## src/rtl/bit_serializer_if.sv

```systemverilog
// rtl/bit_serializer_if.sv - word handshake between upstream and the serializer
interface bit_serializer_if #(
    parameter int DATA_W = 8
);
    logic              s_valid;
    logic              s_ready;
    logic [DATA_W-1:0] s_data;

    modport master (
        output s_valid,
        output s_data,
        input  s_ready
    );

    modport slave (
        input  s_valid,
        input  s_data,
        output s_ready
    );
endinterface

```

## src/rtl/bit_serializer.sv

```systemverilog
// rtl/bit_serializer.sv - parallel-to-serial front end with a one-word holding register
module bit_serializer #(
    parameter int DATA_W    = 8,
    parameter bit LSB_FIRST = 1'b0
) (
    input  logic                clk,
    input  logic                reset,
    bit_serializer_if.slave     up,
    output logic                ser_bit,
    output logic                ser_valid,
    output logic                ser_last,
    output logic                busy,
    output logic [15:0]         word_cnt
);
    localparam int IDX_W = (DATA_W > 1) ? $clog2(DATA_W) : 1;
    localparam logic [IDX_W-1:0] LAST_IDX = IDX_W'(DATA_W - 1);

    typedef enum logic {IDLE, SHIFT} state_t;

    state_t            state, state_n;
    logic [DATA_W-1:0] hold_reg, hold_reg_n;
    logic [DATA_W-1:0] shift_reg, shift_reg_n;
    logic              hold_v, hold_v_n;
    logic [IDX_W-1:0]  bit_idx, bit_idx_n;
    logic [15:0]       cnt_q, cnt_n;
    logic              accept;

    // s_ready comes straight from hold_v so upstream never sees a path from s_valid
    assign up.s_ready = !hold_v;
    assign accept     = up.s_valid && !hold_v;

    assign ser_valid = (state == SHIFT);
    assign ser_last  = ser_valid && (bit_idx == LAST_IDX);
    assign ser_bit   = ser_valid && (LSB_FIRST ? shift_reg[0] : shift_reg[DATA_W-1]);
    assign busy      = hold_v || ser_valid;
    assign word_cnt  = cnt_q;

    always_ff @(posedge clk) begin
        if (reset) begin
            state     <= IDLE;
            hold_reg  <= '0;
            shift_reg <= '0;
            hold_v    <= 1'b0;
            bit_idx   <= '0;
            cnt_q     <= '0;
        end else begin
            state     <= state_n;
            hold_reg  <= hold_reg_n;
            shift_reg <= shift_reg_n;
            hold_v    <= hold_v_n;
            bit_idx   <= bit_idx_n;
            cnt_q     <= cnt_n;
        end
    end

    always_comb begin
        state_n     = state;
        hold_reg_n  = hold_reg;
        shift_reg_n = shift_reg;
        hold_v_n    = hold_v;
        bit_idx_n   = bit_idx;
        cnt_n       = cnt_q;

        // Accept only happens with hold_v low, so it never collides with a reload below
        if (accept) begin
            hold_reg_n = up.s_data;
            hold_v_n   = 1'b1;
        end

        case (state)
            IDLE: begin
                if (hold_v) begin
                    shift_reg_n = hold_reg;
                    hold_v_n    = 1'b0;
                    bit_idx_n   = '0;
                    state_n     = SHIFT;
                end
            end
            SHIFT: begin
                shift_reg_n = LSB_FIRST ? (shift_reg >> 1) : (shift_reg << 1);
                bit_idx_n   = bit_idx + 1'b1;
                if (ser_last) begin
                    cnt_n = cnt_q + 16'd1;
                    if (hold_v) begin
                        shift_reg_n = hold_reg;
                        hold_v_n    = 1'b0;
                        bit_idx_n   = '0;
                    end else begin
                        bit_idx_n = '0;
                        state_n   = IDLE;
                    end
                end
            end
            default: state_n = IDLE;
        endcase
    end
endmodule

```

## src/flat_wrapper.sv

```systemverilog
// flat-port wrapper written by rule: the top's interface ports become plain ports
module bit_serializer_flat 
#(
    parameter int DATA_W    = 8,
    parameter bit LSB_FIRST = 1'b0
)
  (clk, reset, ser_bit, ser_valid, ser_last, busy, word_cnt, up_s_valid, up_s_data, up_s_ready);
  bit_serializer_if #(.DATA_W(DATA_W)) up_i ();
  input  logic clk;
  input  logic reset;
  output logic ser_bit;
  output logic ser_valid;
  output logic ser_last;
  output logic busy;
  output logic [15:0] word_cnt;
  input wire logic [$bits(up_i.s_valid)-1:0] up_s_valid;
  input wire logic [$bits(up_i.s_data)-1:0] up_s_data;
  output wire logic [$bits(up_i.s_ready)-1:0] up_s_ready;
  assign up_i.s_valid = up_s_valid;
  assign up_i.s_data = up_s_data;
  assign up_s_ready = up_i.s_ready;
  bit_serializer #(.DATA_W(DATA_W), .LSB_FIRST(LSB_FIRST)) u_core (.clk(clk), .reset(reset), .up(up_i), .ser_bit(ser_bit), .ser_valid(ser_valid), .ser_last(ser_last), .busy(busy), .word_cnt(word_cnt));
endmodule
```

## config.mk

```make
export PLATFORM = ihp-sg13g2
export DESIGN_NAME = bit_serializer_flat
export DESIGN_NICKNAME = d
export VERILOG_FILES = /design/src/rtl/bit_serializer_if.sv /design/src/rtl/bit_serializer.sv /design/src/flat_wrapper.sv
export SDC_FILE = /design/constraint.sdc
export NUM_CORES = 1
export LEC_CHECK = 0
export BUFFER_PORTS_ARGS = -buffer_cell sg13g2_buf_2
export CORE_ASPECT_RATIO = 0.75
export CORE_UTILIZATION = 40
export CTS_CLUSTER_SIZE = 6
export DETAILED_ROUTE_END_ITERATION = 6
export RECOVER_POWER = 100
export SLEW_MARGIN = 20
export SYNTH_ARGS = -nofsm -noshare
export SYNTH_HDL_FRONTEND = slang
export SYNTH_SLANG_ARGS = --single-unit
```

## constraint.sdc

```tcl
create_clock -name clk -period 2.85 [get_ports clk]
set_clock_uncertainty 0.15 [all_clocks]
set_input_delay 0.285 -clock clk [delete_from_list [all_inputs] [get_ports clk]]
set_output_delay 0.285 -clock clk [all_outputs]
set_load 0.05 [all_outputs]
```

; Word level (Yosys, flattened, before mapping)
; Index checks and enable logic that the tools add are counted.
; Widths: inputs -> output; s select.
[classes]
add_sub_neg = 2
eq_ne = 2
mux = 14
bitwise_logic = 1
reduce_logical = 6
[op_table]
columns = op, count
row1 = $mux 8, 3
row2 = $add 16x1->16 const B, 1
row3 = $pmux 8 s2, 1
row4 = $mux 3, 2
row5 = $pmux 3 s2, 1
row6 = $mux 1, 5
row7 = $pmux 1 s2, 2
row8 = $add 3x1->3 const B, 1
row9 = $eq 3x3->1 const B, 1
row10 = $logic_and 1x1->1, 3
row11 = $ne 2x1->1 const B, 1
row12 = $reduce_and 2->1, 1
row13 = $logic_not 1->1, 1
row14 = $logic_or 1x1->1, 1
row15 = $not 1->1, 1
[totals]
reg_bits = 37
inputBits = 11
out_inout_bits = 21
elab_cells = 31

; Depth between registers and ports, before layout
; Gate-level depths: netlist of the first run.
[depth]
word_depth = 6
ltp_mapped = 6
ltp_nobuf = 5

; Worst setup path after synthesis of the first run
; Ideal clock, no wire load.
[synth_timing]
path_kind = flip-flop to flip-flop
from = register u_core.cnt_q[0] (netlist: u_core.word_cnt[0])
to = register u_core.cnt_q[15] (netlist: u_core.word_cnt[15])
setup_ns = 0.122
arrival_time_ns = 1.187
required_time_ns = 2.578
slack_ns = 1.391
stages_incl_launch_ff = 5
n_path_buf = 0
cell_sequence = dfrbpq_1 > nand3_1 > or4_1 > nor4_2 > mux2_1
[synth_via]
elab_chain_cells = 1
[synth_lines]
columns = element, line_no
row1 = start: declaration, bit_serializer.sv:25  ; logic [15:0] cnt_q, cnt_n;
row2 = start signal: assignment, bit_serializer.sv:52  ; cnt_q <= cnt_n;
row3 = $add 16x1->16, bit_serializer.sv:83  ; cnt_n = cnt_q + 16'd1;
; Every way passes these cells.
; A chain may end at the register's enable or synchronous reset.

; Worst setup path in the final report of the first run
[layout_timing]
from = register u_core.bit_idx[0]
to = output port ser_last
[layout_via]
elab_chain_cells = 2
[layout_lines]
columns = element, line_no
row1 = start: declaration, bit_serializer.sv:24  ; logic [IDX_W-1:0] bit_idx, bit_idx_n;
row2 = start signal: assignment, bit_serializer.sv:51  ; bit_idx <= bit_idx_n;
row3 = $eq 3x3->1, bit_serializer.sv:33  ; assign ser_last = ser_valid && (bit_idx == LAST_IDX);
row4 = $logic_and 1x1->1, bit_serializer.sv:33
row5 = end: declaration, flat_wrapper.sv:13  ; output logic ser_last;
; Every way passes these cells.

==> results list, run 1 <==
- The floorplan has 20 rows.
- Initial DRC Count: 35
- In the routed layout, each cell is associated on average with a via count of ~5.2.
* Total number of yosys warnings: 1
* Fraction of final layout cells with drive strength greater than 1: 0.0704
* Worst Setup Slack post-DPL: between 1 and 1.5 ns
- Non-filler cells in the finished layout: between 200 and 300
- Data arrival, critical path: ~1.4 ns
- Critical-path cell with the highest stage delay: nand4_1
- The clock passes through at most 2 buffers.
- Max VDD drop: 2460 µV
- The cell family contributing the most delay on the critical path is buffers and inverters.
- Pins over their fanout limit: 0
- Sum of negative setup slack: 0 ns
- Number of port buffers: 31
- Cell chosen for the clock root: buf_4
- Final total power: ~1.0 mW
* Worst hold-check path type: input port to flop
- The netlist uses 28 different library cells.
* Status: finished clean
* Maximum fanout encountered on the critical timing path: 8
- Final setup violation count: 0
- Logic depth of the worst setup path including buffers: 3
- Slowest Stage Delay on Critical Path: roughly 0.4 ns
- The tool flagged a number of max-cap violations equal to 0.
- Hold violation total from the final report: 0
* Setup slack after layout: about 1.0 ns
- After synthesis the netlist holds a flip-flop and latch count of 37.
- Unrepaired setup endpoints after global routing: no
- Routed length per instance: slightly below 20 µm
* Max Clock Freq: 553 MHz
- Relative to the synthesized area, the layout overhead comes to 19.0%.
- In this run the vertical extent of the chip is 113 µm.
* Worst rel slew slack: 0.826
- First-pass iteration count of the detailed router: 4
- The H-tree was split into 3 levels.
- Detailed placer's ending HPWL: 4120 µm
- Summing every instance area after synthesis gives approximately 3200 µm².
- At the end of the flow, the number of nets in the layout was between 200 and 300.
- For the pin with the worst max-slew slack, the measured transition is approximately 0.44 ns.
- Post-CTS Setup Inserts: 0
* Die Width: about 140 µm
- During tapcell insertion the tool placed 0 well taps.
- In the global route stage, overall resource usage came out at 0.0517.
- Gr ovfl total: 0
* Initial cell density of the core: 0.414
* Drc violations: 0
* LEAKAGE: 258 nW
- Worst Path Required: 2.41 ns
* Avg Inst Size Synth: around 17 µm²
- The floorplan step defined a die boundary enclosing about 16000 µm².
- Post-layout util: 0.493
- Most frequent standard cell in the layout excluding fill and tap cells: nor2_1
- Antenna diode instance count: 0
* Wire length of the first global-routing pass: roughly 9000 µm
- The library cells used most frequently in the layout, excluding fill and tap cells, are nor2_1 (40), dfrbpq_1 (37), tiehi (37), buf_1 (29), nand2_1 (22).
* Number of antenna violations at the first check in global routing: 0
- Largest net degree at the start of global routing: 9
* Min Clock Period, post-route: about 1.8 ns
- Via count of the first global-routing pass: roughly 1500
- In the finished design, the share of the clock period the worst path needs comes to 0.635.
- Share of synthesized area occupied by flip-flops and latches: 0.561
- The clock net in this run drives a total of 37 sinks.
- After clock tree synthesis, the clock-pin slew on the worst setup and hold paths is 0.04 ns.
* Clock tree from TritonCTS: built
* Area of the core: 7800 µm²
* Number of buffers added by the clock tree synthesis step: 9
- The filler cells instantiated in the layout total 470.
- Number of cells on the worst reg-to-reg path: 4
- WL final: 5270 µm
- The later pin in the worst-skew pair is clocked with a latency of approximately 0.22 ns.
* Number of instances in the synthesized netlist: between 150 and 200
- Number of buffers and inverters on the critical path: 2
- The register with the most flip-flops in the layout has 16 of them.
* Routed vias: between 1000 and 1500
- The worst setup path is captured at an output port.
- The worst setup path is of the flop to output port kind.
- Number of buffers added to fix hold violations after cts: 0
- The worst setup path is launched from a flop.
* Cells along the critical path: nand4_1 -> inv_1 -> buf_1
- I/O pin cnt: 32
- Count of nets left with antenna violations after detail routing: 0
* GPL Wtd Cong: between 0.4 and 0.5
- WHS Path Cells: 3
* Placed cells: 258
- Post-cts resize count: 0
* Pwr per Cell Area: 266 nW/µm²
- Max-slew violations: 0
==> stage by stage <==
stage	hold WS (ns)	area, µm²
floorplan	0.128	3490
global placement	0.143	3750
detailed placement	0.144	3750
CTS	0.0585	3900
global route	0.0541	3850
finish	0.0801	3850
==> routing by layer <==
metal | global-route usage | routed length, µm | vias up
Metal5 | 0 | 0 | -
Metal4 | 0 | 18 | 0
Metal3 | 0.0830 | 2290 | 8
Metal2 | 0.131 | 2960 | 596
Metal1 | - | - | 801
==> report_power, final <==
group | switching, mW | internal [mW]
Sequential | 0.00800 | 0.726
Clock | 0.114 | 0.119
Combinational | 0.0399 | 0.0171
==> kinds of logic after synthesis <==
logic type	count (synthesis)	synth area share
DFF	37	0.561
AOI/OAI and AO/OA	26	0.0746
and+or+nand+nor	100	0.267
muxes	2	0.0112
other	1	0.00224
buffers and inverters	14	0.0348
xor gates and xnor gates	11	0.0494
==> path summary, 6_finish.rpt <==
check | startpoint | end | slack [ns]
worst max-delay path | u_core.bit_idx[0] | ser_last | 1.04
worst min-delay path | up_s_data[5] | u_core.hold_reg[5] | 0.08
worst max register to register | u_core.bit_idx[0] | u_core.word_cnt[15] | 1.23
worst min register to register | u_core.hold_reg[3] | u_core.hold_reg[3] | 0.15
==> Yosys cell counts <==
library cell   n  share of area
and3_1         1         0.0039
nand3_1        7          0.020
or3_2          1         0.0045
buf_8          1         0.0073
and2_1         1         0.0028
a22oi_1        1         0.0034
or2_1          2         0.0056
mux2_1         2          0.011
nand2_1       22          0.049
nand4_1        6          0.020
tiehi          1         0.0022
or4_1          1         0.0045
buf_4          1         0.0045
nor2b_1        3         0.0084
a21o_1         1         0.0039
xnor2_1        7          0.031
or3_1          1         0.0039
nor2_1        40          0.090
nand3b_1       2         0.0079
xor2_1         4          0.018
buf_1          5          0.011
dfrbpq_1      37           0.56
inv_1          7          0.012
nor4_2         1         0.0067
nor4_1        11          0.037
a21oi_1       18          0.051
nor3_1         1         0.0028
o21ai_1        6          0.017
==> worst register-to-register path: stages, from the launching register on <==
cell	delay (ns)
dfrbpq_1	0.25
nand4_1	0.40
or4_1	0.34
nor4_1	0.18
mux2_1	0.19
==> area by class of cell <==
type / count / area (µm²) / area share
Inverter: 7 / 38.1 / 0.00990
Clock inverter: 3 / 16.3 / 0.00424
Multi-Input combinational cell: 139 / 1290 / 0.335
Tie cell: 37 / 269 / 0.0698
Sequential cell: 37 / 1810 / 0.471
Timing Repair Buffer: 38 / 292 / 0.0759
Clock buffer: 9 / 131 / 0.0339
Note: power is estimated with default switching activity, not from simulation.
==> inputs of run 2 (changes only) <==
ABC_AREA = 1   (was default)
clock period = 1.7 ns   (was 2.85 ns; I/O delays follow)
==> run 2 against run 1 <==
Net effect: sequential cell count stayed put; first-iteration DRC count increased by 31%; die area is 3.0% lower; register-to-register slack got worse by 1.1 ns; power up 71%; clock power increased by 70%.
==> results list, run 2 <==
- The run finished with clean final reports.
- Synthesized cell area: 3100 µm²
* Total number of yosys warnings: 1
- The share of the Yosys chip area taken by registers is 0.585.
- Counting flops and latches in the post-synthesis netlist gives 37.
* Post-layout util: 0.546
* Metal3 track demand over resource in global routing: 0.0907
- Top cell types by occurrence after synthesis: dfrbpq_1 (37), inv_1 (29), o21ai_1 (26)
- The layer flagged by global routing as most heavily used is Metal2.
- The detailed router placed 1455 vias in this run.
- In this run the core area contains 19 standard-cell rows.
* Part of the total power dissipated in combinational logic: 0.070
* Number of buffers added by the clock tree synthesis step: 9
- The number of global-route vias before repair is between 1000 and 1500.
- By instance count, the leading cell after synthesis is dfrbpq_1.
- Max Buffers Root-to-Sink: 2
- Fraction of final layout cells with drive strength greater than 1: 0.0956
- Max-cap violations in this run came to 0.
* Overall fraction of global-route tracks in use: 0.0499
* Htree depth: 3
- The number of failing hold endpoints at the final stage was 0.
- STA puts the critical path data required time at 1.66 ns.
- Share of the clock period used by the worst path: 0.931
- Setup slack on the worst flop-to-flop path: between 0.1 and 0.15 ns
* Hold Worst Slack: approximately 0.06 ns
* Worst rel slew slack: 0.910
- Largest register FFs: 16
- The number of max-fanout violations in the final report is 0.
* Cell area after layout: around 4000 µm²
- The path with the worst hold slack has its endpoint at u_core.hold_v.
- Slowest Stage Delay on Critical Path: 0.21 ns
- Along the worst path, the maximum fanout reaches 4.
* Die area: roughly 15000 µm²
- Number of sinks driven by the clock tree: 37
- Initial DRC Count: 46
* Gr ovfl total: 0
- Critical R2R Launch: u_core.word_cnt[0]
- Sequential power share: 0.705
* Drc violations: 0
- Number of instances in the synthesized netlist: 196
- Routability-driven placement finished with a final weighted congestion of roughly 0.46.
- Number of cells on the worst reg-to-reg path: 10
- Cell area after placement: 3670 µm²
* Most used cells in the layout excluding fill and tap cells: dfrbpq_1 (37), tiehi (37), buf_1 (35), inv_1 (32), o21ai_1 (26)
- The analysis attributes to net switching a power of approximately 0.29 mW.
- Critical-path cell with the highest stage delay: dfrbpq_1
* Endpoint of the lowest-slack register-to-register path: u_core.word_cnt[15]
* Routed length per instance: ~18 µm
* Initial cell density of the core: 0.426
- Wire length of the first global-routing pass: 8370 µm
* Clock network fraction of total power: 0.225
* Post-detailed-route via-to-cell ratio: 4.97
- Number of tap instances: 0
- WL final: 5150 µm
- Type of element launching the critical path: flop
- The clock period could shrink to around 1.6 ns.
* Number of antenna violations at the first check in global routing: 0
* Flip-flop cell with the highest count after synthesis: dfrbpq_1
- The repair_antennas step left the layout with diodes totalling 0.
- Clock-pin slew was measured on the worst setup and hold paths at ~0.040 ns.
* Avg Inst Size Synth: 15.8 µm²
- Static timing analysis puts the maximum clock frequency at between 600 and 700 MHz.
- Entering global routing, the biggest net connects 9 pins.
* Setup slack after layout: between 0.1 and 0.15 ns
- Number of buffers and inverters on the critical path: 1
- The internal portion of the total power is between 1 and 1.5 mW.
- Summed over all cells, the static leakage comes to 218 nW.
- Once detailed placement completed, the half-perimeter wirelength came to between 3000 and 4000 µm.
- Area of the core: between 7000 and 8000 µm²
- Clock insertion delay at the later pin of the skew report: between 0.2 and 0.25 ns
- WHS Path Cells: 3
- Global-route track usage on Metal4: 0
- The worst setup path is of the flop to flop kind.
* I/O pin cnt: 32
* Data arrival, critical path: approximately 1.5 ns
* Die Width: 137 µm
- Of the post-synthesis cell area, the dominant cell type holds 0.585.
* Top post-synthesis cells by area: dfrbpq_1 (58%), o21ai_1 (7.6%), a21oi_1 (6.7%)
* Worst Setup Slack post-DPL: roughly 0.12 ns
- Synth area leader: dfrbpq_1
- Max VDD drop: roughly 2900 µV
- Dividing total power by cell area gives a power density of 442 nW/µm².
- For the pin with the worst max-slew slack, the measured transition is roughly 0.23 ns.
- Max-slew violations: 0
- The tree is rooted in a buf_4.
- Counting the fill cells in the layout gives about 440.
- Origin of the worst min-delay path: up_s_valid
- The kind of cell with the highest combined delay along the critical path is simple AND/OR/NAND/NOR gates.
- The worst setup path is captured at a flop.
* First-pass iteration count of the detailed router: 4
- Die Span Y: around 110 µm
- Final setup violation count: 0
* Worst hold-check path type: input port to flop
* Net switching share of the total power: 0.164
- Synthesis instantiated 18 different standard cells from the library.
- Number of nets in the layout: 303
* Number of port buffers: 31
- In the final timing run, aggregate negative setup slack is 0 ns.
* Synth-to-Final Area Change: 28.2%
- Clock tree from TritonCTS: built
- In the global route stage, Metal2 resource usage came out at 0.110.
* Cells along the critical path: nand3_1 -> nor3_2 -> nand4_1 -> buf_2 -> nor3_2 -> nand3_1 -> nor3_2 -> nand3_1 -> nand2_1 -> nor2b_1
* Count of nets left with antenna violations after detail routing: 0
-- run 2: cell count changes after synthesis, moves of 4 or more --
cell	delta
inv_1	+22
nor2_1	-20
o21ai_1	+20
nor3_1	+17
nor4_1	-11
xnor2_1	-7
a21oi_1	+5
nand2_1	-5
nand4_1	-5
xor2_1	-4
-- run 2: final cells by class --
class	count	area, µm²	share of cell area
clock buffers	9	131	0.0329
flip-flops and latches	37	1810	0.456
inverters	30	165	0.0416
repair buffers	56	510	0.128
tie cells	37	269	0.0676
multi-input cells	121	1070	0.269
clock inverters	3	16.3	0.00411
-- run 2: repair_timing --
action | in CTS | in global routing
gates resized for setup | 0 | 2
hold endpoints to repair | 11 | 0
setup buffers | 0 | 5
hold buffers | 9 | 0
endpoints found under the setup margin | 0 | 3
-- run 2: routing by layer --
layer   wire length, µm  vias to the layer above
Metal3             2410                       10
Metal2             2710                      620
Metal1                -                      825
Metal4               29                        0
Metal5                0                        -
-- run 2: worst reg2reg max path: stages, from the launching register on --
cell and delay [ns]:
dfrbpq_1 0.21, nand3_1 0.15, nor3_2 0.12, nand4_1 0.12
buf_2 0.11, nor3_2 0.13, nand3_1 0.15, nor3_2 0.15
nand3_1 0.10, nand2_1 0.05, nor2b_1 0.03
-- run 2: worst max-delay path by stage --
stage | endpoint | slack [ns] | depth (start not counted) | start
after detailed placement | u_core.word_cnt[15] | 0.12 | 9 | u_core.word_cnt[1]
after global placement | u_core.word_cnt[15] | 0.19 | 9 | u_core.word_cnt[1]
after global routing | u_core.word_cnt[15] | -0.05 | 10 | u_core.word_cnt[1]
final | u_core.word_cnt[15] | 0.12 | 10 | u_core.word_cnt[0]
after floorplan | u_core.word_cnt[15] | -0.04 | 9 | u_core.ser_valid
after CTS | u_core.word_cnt[15] | 0.08 | 9 | u_core.word_cnt[1]
-- run 2: power groups by stage --
stage	logic [mW]	registers [mW]	clock network, mW
floorplan	0.0776	1.25	0
global placement	0.110	1.25	0
global route	0.139	1.24	0.451
finish	0.122	1.24	0.396
CTS	0.124	1.24	0.408
detailed placement	0.111	1.25	0
-- run 2: through the flow --
step / std cells / total power [mW]
2_1_floorplan: 232 / 1.33
3_3_place_gp: 267 / 1.36
3_5_place_dp: 267 / 1.36
4_1_cts: 288 / 1.77
5_1_grt: 293 / 1.83
6_report: 293 / 1.75
-- run 2: cells by family (layout without fill, tap and decap cells) --
group	after synthesis	count (layout)	synth area share
flip-flops	37	37	0.585
AND/OR/NAND/NOR	72	72	0.197
buffers and inverters	37	98	0.0720
AO/OA/AOI/OAI	49	49	0.143
other	1	37	0.00234
==> inputs of run 3 (changes only) <==
ABC_AREA = default   (was 1)
CTS_BUF_LIST = sg13g2_buf_8   (was default)
GPL_ROUTABILITY_DRIVEN = 0   (was default)
==> run 3 against run 2 <==
Net effect: worst setup slack better by 0.099 ns; combinational power is 22% lower; power is 11% higher; first-iteration DRC count is 11% lower; core utilization is 4.0 points lower; final area is 0.69% lower; largest cell class unchanged; critical path depth is 6 lower; sequential cell count stayed put; sequential share of layout area is 0.31 points higher.
==> results list, run 3 (synthesized netlist as in run 1, its figures left out) <==
- The number of max-fanout violations in the final report is 0.
- Internal Pwr Total: around 1.6 mW
* Via count of the first global-routing pass: ~1500
- For this run, global-route usage on Metal3 was measured as 0.0872.
- The share of total power dissipated in sequential elements is 0.631.
- For this run, the total global-route usage over all layers was measured as 0.0517.
* Number of buffers added by the clock tree synthesis step: 9
- Once the clock tree was built, the setup fixing pass inserted 0 buffers.
- Hold violation total from the final report: 0
* Area of the core: 7800 µm²
- Critical-path cell with the highest stage delay: dfrbpq_1
- Of the total power, the share spent switching nets is 0.160.
* Final setup violation count: 0
* Type of the worst setup path: flop to output port
- The worst setup path is captured at an output port.
* Wire length of the first global-routing pass: around 8900 µm
- Initial DRC Count: between 40 and 50
* Maximum fanout encountered on the critical timing path: 7
- After detailed routing, the number of vias per cell comes to around 5.3.
- In this run the clock root is driven by a buf_8.
- Setup repair after global routing left no endpoint under its margin.
- WL final: roughly 5400 µm
- Htree depth: 3
- Data arrives at the worst endpoint at 1.16 ns.
- First-pass iteration count of the detailed router: 4
- Dividing the final minimum period by the clock period gives 0.873.
* Routed vias: 1436
* Largest net degree at the start of global routing: 9
- The number of antenna violations at the first check in global routing came to 0.
- In the final layout, the share of cells above drive strength 1 is 0.0735.
- Number of nets in the layout: 282
* Drc violations: 0
- Kind of cell with the highest combined delay on the critical path: buffers and inverters
- The path class of the tightest hold or removal check is input port to flop.
- In the global route stage, Metal2 resource usage came out at 0.125.
- Slowest Stage Delay on Critical Path: between 0.2 and 0.25 ns
- LEAKAGE: about 250 nW
- The library cell used most frequently in the layout, excluding fill and tap cells, is nor2_1.
- Final total power: 1.96 mW
- Clock latency on the worst-skew pair, taken at its later pin, is between 0.15 and 0.2 ns.
- The die covers between 15000 and 20000 µm².
- Of the total power, combinational logic draws 0.049.
* Synth-to-Final Area Change: 22.1%
* Max Buffers Root-to-Sink: 2
- In the global route stage, Metal4 resource usage came out at 0.
- The top cell types in the final layout, fill and taps aside, are nor2_1 (40), dfrbpq_1 (37), tiehi (37), buf_1 (30), nand2_1 (22).
- Number of buffers and inverters on the critical path: 3
* Die Span Y: approximately 110 µm
- Detailed placer's ending HPWL: ~4300 µm
* Clock tree from TritonCTS: built
- Hold repair after CTS inserted 0 buffers.
- Sum of negative setup slack: 0 ns
- Max Clock Freq: roughly 670 MHz
* Post-cts resize count: 0
- The global routing stage identified its most utilized layer as Metal2.
* Cell mode on critical path: buf_1
* Worst-margin pin slew: between 0.3 and 0.4 ns
* Cells along the critical path: nand4_1 -> buf_1 -> inv_1 -> buf_1
* Clock network fraction of total power: 0.320
- Row generation in the floorplan step produced 20 rows.
- Number of sinks driven by the clock tree: 37
- Routed length per instance: around 20 µm
* CTS clock-pin slew for the worst setup and hold paths: 0.03 ns
* Count of nets left with antenna violations after detail routing: 0
- Initial cell density of the core: 0.414
* Worst rel slew slack: 0.854
- Min Clock Period, post-route: approximately 1.5 ns
- The flow ran to the end, and the final reports show no timing, DRC or antenna violations.
- The die is 139 µm wide.
- Number of port buffers: 31
* Max VDD drop: between 4000 and 5000 µV
* Worst Path Required: approximately 1.4 ns
* Pwr per Cell Area: around 500 nW/µm²
- For this design the total switching power over the nets is about 0.31 mW.
* Type of element launching the critical path: flop
- Largest register FFs: 16
* Total of max-cap violations: 0
- Gr ovfl total: 0
* Antenna diode instance count: 0
- Max-slew violations: 0
- Number of tap instances: 0
- I/O pin cnt: 32
run 3: cell count changes in the layout (fill, tap and decap cells not counted), moves of 7 or more:
cell	previous run	this run
buf_8	0	9
nor3_1	16	1
inv_1	32	10
nor2_1	20	40
dlygate4sd3_1	9	0
nor4_1	0	12
o21ai_1	26	6
xnor2_1	0	7
buf_4	9	0
run 3: worst reg2reg max path: cells and delay by family, from the launching register on:
kind,cells,stage delay [ns]
flops,1,0.23
mux,1,0.20
simple gates,3,0.75
run 3: path summary, 6_finish.rpt:
check	slack (ns)	to	cells after the start	startpoint
min	0.02	u_core.hold_reg[5]	2	reset
max	0.22	ser_last	4	u_core.bit_idx[0]
min reg2reg	0.15	u_core.hold_reg[4]	2	u_core.hold_reg[4]
max reg2reg	0.24	u_core.word_cnt[15]	4	u_core.word_cnt[0]
run 3: layer usage:
| layer | share of wire | vias to the layer above | wire [µm] |
|---|---|---|---|
| Metal1 | - | 808 | - |
| Metal2 | 0.54 | 624 | 2920 |
| Metal3 | 0.46 | 4 | 2480 |
| Metal4 | 0.0037 | 0 | 20 |
| Metal5 | 0 | - | 0 |
run 3: area by class of cell:
cell class                 instances  area, µm²
tie                               37        269
clock buffer                       9        212
sequential                        37       1810
fill                             492       3860
inverter                           7       38.1
clock inverter                     3       16.3
multi-input combinational        139       1290
timing repair buffer              40        308
run 3: power by group through the flow:
| stage | Combinational [mW] | Sequential (mW) | Clock, mW |
|---|---|---|---|
| floorplan | 0.0676 | 1.24 | 0 |
| detailed placement | 0.0965 | 1.24 | 0 |
| global placement | 0.0969 | 1.24 | 0 |
| CTS | 0.0968 | 1.23 | 0.638 |
| finish | 0.0955 | 1.23 | 0.626 |
| global route | 0.108 | 1.24 | 0.676 |
run 3: stage by stage:
| step | hold WS, ns | instances | util | setup slack (ns) | instance area [µm²] |
|---|---|---|---|---|---|
| 2_1_floorplan | 0.126 | 227 | - | 0.241 | 3490 |
| 3_3_place_gp | 0.140 | 260 | 0.483 | 0.370 | 3770 |
| 3_5_place_dp | 0.142 | 260 | 0.483 | 0.312 | 3770 |
| 4_1_cts | 0.0133 | 272 | 0.512 | 0.250 | 4000 |
| 5_1_grt | 0.0129 | 272 | 0.506 | 0.0972 | 3950 |
| 6_report | 0.0176 | 272 | 0.506 | 0.217 | 3950 |
